## config.mk

```make
export PLATFORM = asap7
export DESIGN_NAME = reservoir_node_sampler
export DESIGN_NICKNAME = d
export VERILOG_FILES = /design/src/rtl/reservoir_pkg.sv /design/src/rtl/res_sync_2ff.sv /design/src/rtl/reservoir_node_sampler.sv
export SDC_FILE = /design/constraint.sdc
export NUM_CORES = 1
export LEC_CHECK = 0
export ABC_AREA = 1
export BUFFER_PORTS_ARGS = -buffer_cell BUFx4_ASAP7_75t_R
export CAP_MARGIN = 10
export CORE_ASPECT_RATIO = 2
export CORE_MARGIN = 0.75
export CORE_UTILIZATION = 36
export CORNER = BC
export CTS_CLUSTER_SIZE = 25
export DETAILED_ROUTE_END_ITERATION = 10
export PLACE_DENSITY = 0.64
export SLEW_MARGIN = 20
export SYNTH_ARGS = -nofsm -noshare
export SYNTH_HDL_FRONTEND = slang
export SYNTH_SLANG_ARGS = --single-unit
export TNS_END_PERCENT = 50
```

## constraint.sdc

```tcl
# times in ps, capacitances in fF
create_clock -name clk -period 150 [get_ports clk]
set_clock_uncertainty 10 [all_clocks]
set_input_delay 22.5 -clock clk [delete_from_list [all_inputs] [get_ports clk]]
set_output_delay 22.5 -clock clk [all_outputs]
set_load 2 [all_outputs]
```

## src/rtl/reservoir_pkg.sv

```systemverilog
// Shared definitions for the single-node reservoir: sampler FSM state type
// and the default frame geometry used by the delay loop and the readout.
package reservoir_pkg;

  // Default number of virtual nodes per loop round trip
  localparam int RES_N_NODES    = 16;
  // Default number of clock samples taken in each node window
  localparam int RES_OVERSAMPLE = 8;

  // Sampler control state
  typedef enum logic {
    ST_IDLE   = 1'b0,
    ST_SAMPLE = 1'b1
  } state_e;

endpackage : reservoir_pkg

```

## src/rtl/res_sync_2ff.sv

```systemverilog
// Two-flop synchronizer bringing an asynchronous level into the clk domain.
// Both flops reset to 0; q is the output of the second flop.
module res_sync_2ff (
  input  logic clk,
  input  logic rst_n,
  input  logic d,
  output logic q
);

  logic meta_q, meta_d;
  logic sync_q, sync_d;

  // Next values: plain shift through the two stages
  always_comb begin
    meta_d = d;
    sync_d = meta_q;
  end

  // Synchronizer flops, cleared by reset
  always_ff @(posedge clk or negedge rst_n) begin
    if (!rst_n) begin
      meta_q <= 1'b0;
      sync_q <= 1'b0;
    end else begin
      meta_q <= meta_d;
      sync_q <= sync_d;
    end
  end

  assign q = sync_q;

endmodule : res_sync_2ff

```

## src/rtl/reservoir_node_sampler.sv

```systemverilog
// Reservoir node sampler: synchronizes the delay-loop output, slices each
// frame into N_NODES windows of OVERSAMPLE clock samples, counts the high
// samples per window and presents each count on a single-register
// valid/ready output. Sampling never stalls; an unaccepted result is
// overwritten by the next one.
// Optional feature macro: RES_SAMPLER_OVERRUN_EN builds the sticky overrun
// detector; without it the overrun port is tied low.
module reservoir_node_sampler
  import reservoir_pkg::*;
#(
  parameter int N_NODES    = RES_N_NODES,
  parameter int OVERSAMPLE = RES_OVERSAMPLE,
  parameter int IDX_W      = $clog2(N_NODES),
  parameter int CNT_W      = $clog2(OVERSAMPLE + 1)
) (
  input  logic             clk,
  input  logic             rst_n,
  input  logic             loop_in,
  input  logic             start,
  output logic             busy,
  output logic             node_valid,
  input  logic             node_ready,
  output logic [IDX_W-1:0] node_idx,
  output logic [CNT_W-1:0] node_count,
  output logic             frame_done,
  output logic             overrun
);

  localparam int               SAMP_W    = $clog2(OVERSAMPLE);
  localparam logic [SAMP_W-1:0] SAMP_LAST = SAMP_W'(OVERSAMPLE - 1);
  localparam logic [IDX_W-1:0]  NODE_LAST = IDX_W'(N_NODES - 1);

  state_e             state_q, state_d;
  logic [SAMP_W-1:0]  samp_cnt_q, samp_cnt_d;
  logic [IDX_W-1:0]   node_cnt_q, node_cnt_d;
  logic [CNT_W-1:0]   acc_q, acc_d;
  logic               res_valid_q, res_valid_d;
  logic [IDX_W-1:0]   res_idx_q, res_idx_d;
  logic [CNT_W-1:0]   res_cnt_q, res_cnt_d;
  logic               frame_done_q, frame_done_d;

  logic               sync_bit;
  logic               start_accept;
  logic               window_end;
  logic               frame_end;
  logic [CNT_W-1:0]   sample_sum;

  // Loop output crosses into clk here; node windows lag loop_in by 2 cycles
  res_sync_2ff u_sync (
    .clk   (clk),
    .rst_n (rst_n),
    .d     (loop_in),
    .q     (sync_bit)
  );

  // A start only counts while idle, so restarts mid-frame are ignored
  assign start_accept = (state_q == ST_IDLE) && start;
  assign window_end   = (state_q == ST_SAMPLE) && (samp_cnt_q == SAMP_LAST);
  assign frame_end    = window_end && (node_cnt_q == NODE_LAST);
  // Window total including the sample taken on the closing edge
  assign sample_sum   = acc_q + CNT_W'(sync_bit);

  // FSM state register
  always_ff @(posedge clk or negedge rst_n) begin
    if (!rst_n) begin
      state_q <= ST_IDLE;
    end else begin
      state_q <= state_d;
    end
  end

  // FSM next state: run one frame per accepted start
  always_comb begin
    state_d = state_q;
    unique case (state_q)
      ST_IDLE:   if (start)     state_d = ST_SAMPLE;
      ST_SAMPLE: if (frame_end) state_d = ST_IDLE;
      default:                  state_d = ST_IDLE;
    endcase
  end

  // FSM outputs
  always_comb begin
    busy = (state_q == ST_SAMPLE);
  end

  // Sample/node counters and per-window accumulator
  always_comb begin
    samp_cnt_d = samp_cnt_q;
    node_cnt_d = node_cnt_q;
    acc_d      = acc_q;
    if (start_accept) begin
      samp_cnt_d = '0;
      node_cnt_d = '0;
      acc_d      = '0;
    end else if (state_q == ST_SAMPLE) begin
      if (window_end) begin
        samp_cnt_d = '0;
        acc_d      = '0;
        node_cnt_d = frame_end ? '0 : node_cnt_q + 1'b1;
      end else begin
        samp_cnt_d = samp_cnt_q + 1'b1;
        acc_d      = sample_sum;
      end
    end
  end

  // Output register: a handshake drains it, a new load always wins
  always_comb begin
    res_valid_d  = res_valid_q;
    res_idx_d    = res_idx_q;
    res_cnt_d    = res_cnt_q;
    frame_done_d = frame_end;
    if (res_valid_q && node_ready) begin
      res_valid_d = 1'b0;
    end
    if (window_end) begin
      res_valid_d = 1'b1;
      res_idx_d   = node_cnt_q;
      res_cnt_d   = sample_sum;
    end
  end

  // Datapath and output registers; reset drops any pending result
  always_ff @(posedge clk or negedge rst_n) begin
    if (!rst_n) begin
      samp_cnt_q   <= '0;
      node_cnt_q   <= '0;
      acc_q        <= '0;
      res_valid_q  <= 1'b0;
      res_idx_q    <= '0;
      res_cnt_q    <= '0;
      frame_done_q <= 1'b0;
    end else begin
      samp_cnt_q   <= samp_cnt_d;
      node_cnt_q   <= node_cnt_d;
      acc_q        <= acc_d;
      res_valid_q  <= res_valid_d;
      res_idx_q    <= res_idx_d;
      res_cnt_q    <= res_cnt_d;
      frame_done_q <= frame_done_d;
    end
  end

  assign node_valid = res_valid_q;
  assign node_idx   = res_idx_q;
  assign node_count = res_cnt_q;
  assign frame_done = frame_done_q;

`ifdef RES_SAMPLER_OVERRUN_EN
  logic overrun_q, overrun_d;

  // Sticky overrun: a load hit a result the consumer has not taken
  always_comb begin
    overrun_d = overrun_q;
    if (start_accept) begin
      overrun_d = 1'b0;
    end else if (window_end && res_valid_q && !node_ready) begin
      overrun_d = 1'b1;
    end
  end

  // Overrun flag register
  always_ff @(posedge clk or negedge rst_n) begin
    if (!rst_n) begin
      overrun_q <= 1'b0;
    end else begin
      overrun_q <= overrun_d;
    end
  end

  assign overrun = overrun_q;
`else
  assign overrun = 1'b0;
`endif

endmodule : reservoir_node_sampler

```

[Word level (Yosys, flattened, before mapping)]
Cells that the tools add are included.
Operators by class
  $add $sub $neg: 3
  equality and inequality tests: 2
  multiplexer cells: 15
  bitwise gates (word level): 1
  reduce and logical (&&, ||, !) cells: 8
Operator list (count)
  $mux W4: 7
  $mux W3: 3
  $reduce_bool A2 Y1: 3
  $add A4 B1 Y4: 1
  $add A4 B1 Y4 const B: 1
  $eq A4 B4 Y1 const B: 1
  $logic_and A1 B1 Y1: 4
  $mux W1: 4
  $add A3 B1 Y3 const B: 1
  $eq A3 B3 Y1 const B: 1
  $pmux W1 S2: 1
  $reduce_and A2 Y1: 1
  $not A1 Y1: 1
Storage, ports and cells
  register bits: 24
  output and inout port bits: 12

[Longest topological paths before layout]
Gate-level depths: netlist of the first run.
  depth after elaboration: 7
  mapped depth: 6
  gate-level depth less buffers: 6

[By module]
A second synthesis of the first run with hierarchy kept.
Unflattened totals
  cell total of the unflattened synthesis: 120
  area total of the unflattened synthesis: 17.700 um2
By module, submodules not included
  reservoir_node_sampler: instances 1, cells each 115, area each 16.752 um2, sequential area each 8.340 um2
  res_sync_2ff: instances 1, cells each 5, area each 0.948 um2, sequential area each 0.758 um2

[Least setup slack after synthesis of the first run]
OpenSTA, ideal clock, no wires.
  path kind: register to register
  from: register samp_cnt_q[0]
  to: register state_q, in the netlist busy
  library setup time: 14.9 ps
  arrival: 141.9 ps
  required time: 125.1 ps
  path slack: -16.8 ps
  stages on the path, launching flop included: 7
  buffers on the path: 0
  path through: DFFASRHQNx1 NOR2x2 NAND2x2 NOR2x2 NAND2x2 NOR2x2 NOR2x2
Between the ends
  word-level cells in the longest chain between the ends: 5
RTL lines
  start, declared: RTL line reservoir_node_sampler.sv:34  | logic [SAMP_W-1:0] samp_cnt_q, samp_cnt_d;
  start signal, assigned: RTL line reservoir_node_sampler.sv:135  | samp_cnt_q <= samp_cnt_d;
  $eq A3 B3 Y1: RTL line reservoir_node_sampler.sv:58  | assign window_end = (state_q == ST_SAMPLE) && (samp_cnt_q == SAMP_LAST);
  $logic_and A1 B1 Y1: RTL line reservoir_node_sampler.sv:58
  $logic_and A1 B1 Y1: RTL line reservoir_node_sampler.sv:59  | assign frame_end = window_end && (node_cnt_q == NODE_LAST);
  named net frame_done_d: RTL line reservoir_node_sampler.sv:40  | logic frame_done_q, frame_done_d;
  $mux W1: RTL line reservoir_node_sampler.sv:77  | ST_SAMPLE: if (frame_end) state_d = ST_IDLE;
  $pmux W1 S2: RTL line reservoir_node_sampler.sv:75  | unique case (state_q)
  named net state_d: RTL line reservoir_node_sampler.sv:33  | state_e state_q, state_d;
  end signal, assigned: RTL line reservoir_node_sampler.sv:68  | state_q <= state_d;
  end, declared: RTL line reservoir_node_sampler.sv:33
The timed path passes the listed nets, and every way through them passes these cells.
A chain may end at the register's enable or synchronous reset.

[Worst setup path in the final report of the first run]
  from: register samp_cnt_q[0]
  to: register res_idx_q[1], in the netlist node_idx[1]
Between the ends
  word-level cells in the longest chain between the ends: 2
RTL lines
  $eq A3 B3 Y1: RTL line reservoir_node_sampler.sv:58
  $logic_and A1 B1 Y1: RTL line reservoir_node_sampler.sv:58
  end signal, assigned: RTL line reservoir_node_sampler.sv:139  | res_idx_q <= res_idx_d;
  end, declared: RTL line reservoir_node_sampler.sv:38  | logic [IDX_W-1:0] res_idx_q, res_idx_d;
Every way passes these cells.

==> out/metrics.csv, run 1 <==
stage;metric;value;unit
clock_tree;clock_latency;36;ps
clock_tree;clock_sinks;24;
clock_tree;cts_tree;done;
critical_path;worstPathArrival;172;ps
outcome;violations;negative setup slack;
timing;fin_ws;-8.295;ps
clock_tree;clock-root-buffer;BUFx2;
placement;globalplace.congestion;0.4751;
routing;wl_per_cell;1.084;um
yosys;yosys-top-cells-area;DFFASRHQNx1, NAND2x1, OAI21x1;
cells_and_area;finalNetCount;184;
timing;fmax;6317;MHz
yosys;netlist_instances;116;
routing;routed_wl;271;um
flow_run;drv_cap;0;
cells_and_area;finalInstanceArea;24.82;um^2
min_path;hold_path_class;in2reg;
placement;dp_hpwl;221.7;um
critical_path;slowest_stage;DFFASRHQNx1;
timing;relSlewSlack;75.59;%
clock_tree;clk_path_buf_depth;2;
floorplan;io_pins;17;
routing;viasPerCell;4.404;
routing;drt-m2-wl;86;um
critical_path;cp.depth;6;
timing;tightest_slew;78.10;ps
critical_path;startpoint_type;register;
critical_path;required;164;ps
cells_and_area;layout_common_cells;DFFASRHQNx1, TIEHIx1, INVx1;
timing;min_period_over_period;105.5;%
min_path;holdPathStages;3;
cells_and_area;fill_cells;256;
critical_path;crit_buf_inv;1;
floorplan;die_h;11.40;um
critical_path;ff2ff_path_depth;6;
critical_path;crit_path_end_kind;register;
power;fin_total_pwr;1.274;mW
yosys;ys.warnings.count;1;
routing;vias;1101;
timing;drv_slew;0;
power;p_per_area;51340;nW/um^2
routing;drt_iter0_markers;17;
timing;rsz0062_at_grt;true;
yosys;ys_seq_area_share;51.53;%
timing;period_minus_slack;158.3;ps
yosys;syn_area_per_cell;0.1522;um^2
global_route;grt_use_total;5.027;%
yosys;ys_ff_latch;24;
power;power.leakage;12.65;nW
cells_and_area;antenna_cells;0;
routing;wl_m3;161;um
global_route;gr-total-overflow;0;
floorplan;core;47.76;um^2
global_route;grt_first_pass_wirelength;484;um
clock_tree;path_clk_slew;31;ps
critical_path;cpPeakStageDelay;53;ps
placement;io_buffer_count;15;
cells_and_area;syn_to_final_growth;40.55;%
critical_path;worstSetupPathType;reg2reg;
floorplan;die_x;6.452;um
floorplan;initial_core_util;36.97;%
cells_and_area;fin_util;51.95;%
cells_and_area;final_cell_count_no_fill;250;
timing;hold_viol_final;0;
critical_path;path_max_fanout;5;
placement;dp_cells;240;
placement;place_area;23.61;um^2
critical_path;crit_family;flip-flops;
timing;setup_tns;-83.63;ps
yosys;synth.top_cell.area_share;51.53;%
clock_tree;cts_buffers;3;
yosys;syn-cell-area;17.66;um^2
critical_path;worstPathCellList;NOR2x2, NAND2x2, NOR2x2, BUFx6f, NAND2x2, OA21x2;
routing;routed-wl-m4;15;um
outcome;status;finished, violations left;
floorplan;row_count;36;
power;peakVddDrop;14.36;mV
timing;setup_viol;16;
global_route;grt_start_max_net_pins;25;
routing;drc;0;
cells_and_area;final_layout_size_suffix_gt1_share;39.89;%
yosys;synth_area_leader_cell;DFFASRHQNx1;
floorplan;dieArea;73.58;um^2
clock_tree;cts_max_level;1;
yosys;yosysUniqueCellTypes;24;
routing;first_pass_iters;2;
global_route;grt_pass1_vias;1160;
routing;final_antenna_net_count;0;
==> worst register-to-register path, delay by kind of cell, from the launching register on <==
family	cells	stage delay, ps
DFF	1	53
and+or+nand+nor	4	49
buffers and inverters	1	19
AOI/OAI and AO/OA	1	16
==> layout make-up <==
cell class / count / area [um^2] / area share (%)
clock buffers: 4 / 0.3937 / 1.586
inverters: 25 / 1.298 / 5.229
multi-input cells: 62 / 6.940 / 27.97
flip-flops and latches: 24 / 9.098 / 36.66
well taps: 72 / 2.100 / 8.461
tie cells: 25 / 1.094 / 4.407
repair buffers: 38 / 3.893 / 15.69
==> through the flow <==
| step | hold slack [ps] | setup WS (ps) |
|---|---|---|
| floorplan | -4.404 | -16.23 |
| global placement | 18.87 | -6.082 |
| detailed placement | 18.86 | -8.722 |
| CTS | 0.6948 | -9.434 |
| global route | 0.1093 | -13.05 |
| finish | 0.4637 | -8.295 |
==> path summary, 6_finish.rpt <==
path,start,end,slack (ps)
setup reg to reg,samp_cnt_q[0],node_idx[1],-8
hold reg to reg,u_sync.meta_q,u_sync.q,22
setup / recovery,samp_cnt_q[0],node_idx[1],-8
max in group asynchronous,rst_n,samp_cnt_q[0],101
min in group asynchronous,rst_n,frame_done,10
hold / removal,loop_in,u_sync.meta_q,0.5
==> metal layers <==
metal,up-vias,global-route usage [%],share of wire (%)
M4,13,1.261,5.5
M1,448,-,-
M3,33,11.92,59
M2,607,8.962,32
M6,0,0,0
M5,0,1.894,3.0
M7,-,0,0
==> cell usage after synthesis, drive strengths merged <==
cell       count
BUF            3
OAI21          8
INV           25
NOR2          14
AO22           1
AND2           2
AOI21          4
DFFASRHQN     24
OA21           3
NAND3          1
AO21           8
NAND2         15
TIEHI          1
AO32           2
TIELO          1
XOR2           4
==> where the power goes <==
part	total (mW)	internal (mW)	switching, mW	leakage, nW
clock	0.130	0.0574	0.0729	0.283
combinational	0.718	0.370	0.348	9.61
sequential	0.426	0.363	0.0625	2.76
==> kinds of logic after synthesis <==
group	count (synthesis)	share of synthesized area, %
simple gates	32	18.91
buf+inv	28	9.331
compound gates	26	16.10
flops	24	51.53
xor+xnor	4	3.633
other cells	2	0.4955
==> flip-flops by register name, summed over array words and instances (netlist names) <==
signal	flops
acc_q	4
busy	1
frame_done	1
node_cnt_q	4
node_count	4
node_idx	4
node_valid	1
samp_cnt_q	3
u_sync.meta_q	1
u_sync.q	1
==> what timing repair did <==
item	4_1_cts	5_1_grt
pin swaps	3	2
setup buffers	2	0
hold buffers	5	0
gates resized for setup	8	2
endpoints found under the setup margin	18	21
endpoints found under the hold margin	26	0
(Power assumes the default switching activity.)
==> run 2, diff against run 1 <==
--- a/config.mk
+++ b/config.mk
@@ -8,7 +8,7 @@
 export ABC_AREA = 1
 export BUFFER_PORTS_ARGS = -buffer_cell BUFx4_ASAP7_75t_R
 export CAP_MARGIN = 10
-export CORE_ASPECT_RATIO = 2
+export CORE_ASPECT_RATIO = 0.6
 export CORE_MARGIN = 0.75
 export CORE_UTILIZATION = 36
 export CORNER = BC
==> out/metrics.csv, run 2 (synthesis results as in run 1) <==
stage;metric;value;unit
outcome;status;finished, violations left;
outcome;violations;negative setup slack;
global_route;grt_first_pass_wirelength;502;um
min_path;hold_path_class;in2reg;
floorplan;initial_core_util;38.17;%
placement;io_buffer_count;15;
cells_and_area;layout_common_cells;DFFASRHQNx1, TIEHIx1, INVx1;
floorplan;row_count;19;
critical_path;worstPathArrival;177;ps
global_route;grt_pass1_vias;1157;
critical_path;crit_family;simple AND/OR/NAND/NOR gates;
critical_path;path_max_fanout;8;
critical_path;rr_endpoint;busy;
cells_and_area;multi_input_area;6.940;um^2
power;peakVddDrop;12.08;mV
cells_and_area;fin_util;52.22;%
critical_path;r2r_start;samp_cnt_q[1];
routing;routed_wl;278;um
cells_and_area;seq_area;9.098;um^2
floorplan;die_x;10.54;um
timing;tightest_slew;78.93;ps
min_path;holdPathStages;4;
floorplan;die_h;6.925;um
min_path;holdPathEnd;node_valid;
clock_tree;cts_tree;done;
timing;setup_viol;20;
routing;first_pass_iters;3;
power;p_per_area;52990;nW/um^2
global_route;gr-total-overflow;0;
critical_path;cpMostUsedCell;NOR2x2;
critical_path;ff2ff_path_depth;6;
placement;dp_hpwl;212.1;um
timing;relSlewSlack;75.34;%
timing;hold_viol_final;0;
clock_tree;cts_buffers;3;
timing;period_minus_slack;163.3;ps
global_route;grt_start_max_net_pins;25;
power;power_frac_seq;33.2;%
min_path;hp-start;node_ready;
floorplan;io_pins;17;
routing;final_antenna_net_count;0;
clock_tree;cts_max_level;1;
cells_and_area;antenna_cells;0;
critical_path;required;164;ps
placement;globalplace.congestion;0.5140;
power;intPower;0.7816;mW
clock_tree;clock_latency;36;ps
routing;wl_per_cell;1.258;um
routing;vias;1148;
routing;wl_m3;137;um
power;power.leakage;12.89;nW
cells_and_area;finalNetCount;189;
timing;fin_ws;-13.28;ps
routing;drt-m2-wl;117;um
clock_tree;path_clk_slew;32;ps
power;fin_total_pwr;1.280;mW
critical_path;crit_path_end_kind;register;
timing;min_period_over_period;108.9;%
critical_path;r2r_slack;-13;ps
clock_tree;clock-root-buffer;BUFx2;
global_route;grt_use_total;5.267;%
timing;fmax;6124;MHz
flow_run;drv_cap;0;
placement;dp_cells;208;
cells_and_area;final_cell_count_no_fill;221;
cells_and_area;final_layout_size_suffix_gt1_share;42.08;%
routing;drt_iter0_markers;51;
timing;rsz0062_at_grt;true;
critical_path;worstSetupPathType;reg2reg;
routing;viasPerCell;5.195;
cells_and_area;syn_to_final_growth;36.83;%
critical_path;cpPeakStageDelay;53;ps
critical_path;crit_buf_inv;0;
clock_tree;clk_path_buf_depth;2;
cells_and_area;fill_cells;229;
power;clock_power_share;8.5;%
placement;dp_slack;-7.990;ps
routing;routed-wl-m4;18;um
floorplan;dieArea;73.00;um^2
critical_path;startpoint_type;register;
critical_path;worstPathCellList;NOR2x2, NAND2x2, NOR2x2, NAND2x2, NOR2x2, NOR2x2;
power;p_sw;0.4986;mW
power;combPwrFrac;58.3;%
floorplan;core;46.26;um^2
power;p_sw_share;38.95;%
critical_path;slowest_stage;DFFASRHQNx1;
clock_tree;clock_sinks;24;
timing;drv_slew;0;
routing;drc;0;
run 2: repair_timing:
action,CTS,global route
pin swaps,4,6
hold buffers,6,0
setup endpoints to repair,19,25
gates resized for setup,7,8
endpoints found under the hold margin,26,0
setup buffers,1,3
run 2: worst min-delay path, delay by kind of cell:
| kind | cells | cell delay, ps |
|---|---|---|
| compound gates | 1 | 15 |
| buf+inv | 3 | 30 |
run 2: area by class of cell:
cell class                 count  area share (%)
clock inverter                 1          0.3017
sequential                    24           37.66
tap                           38           4.587
multi-input combinational     62           28.73
tie                           25           4.526
clock buffer                   3          0.9052
inverter                      25           5.431
timing repair buffer          43           17.86
run 2: worst max-delay path by stage:
stage / cells past startpoint / end / from
2_1_floorplan: 6 / node_cnt_q[2] / samp_cnt_q[0]
3_3_place_gp: 6 / node_count[0] / samp_cnt_q[1]
3_5_place_dp: 6 / node_count[1] / samp_cnt_q[1]
4_1_cts: 6 / node_count[1] / samp_cnt_q[0]
5_1_grt: 6 / node_idx[2] / samp_cnt_q[1]
6_report: 6 / busy / samp_cnt_q[1]
run 2: through the flow:
step           hold slack (ps)  TNS, ps  instance area [um^2]
2_1_floorplan           -4.404   -174.5                 18.68
3_3_place_gp             18.79   -21.60                 22.73
3_5_place_dp             18.82   -42.16                 22.73
4_1_cts                  4.501   -143.4                 23.74
5_1_grt                  3.488   -248.0                 24.16
6_report                 5.480   -146.9                 24.16
run 2: per-layer routing:
layer | share of wire, % | track usage (%) | vias up
M7 | 0 | 0 | -
M6 | 0 | 0 | 0
M5 | 1.4 | 0.7026 | 0
M4 | 6.5 | 2.517 | 9
M3 | 49 | 10.03 | 47
M2 | 42 | 12.52 | 634
M1 | - | - | 458
run 2: power groups by stage:
stage          Sequential, mW  Clock (mW)  Combinational [mW]
2_1_floorplan           0.444           0               0.471
3_3_place_gp            0.432           0               0.698
3_5_place_dp            0.433           0               0.707
4_1_cts                 0.425       0.112               0.728
5_1_grt                 0.431       0.119               0.785
6_report                0.425       0.108               0.747
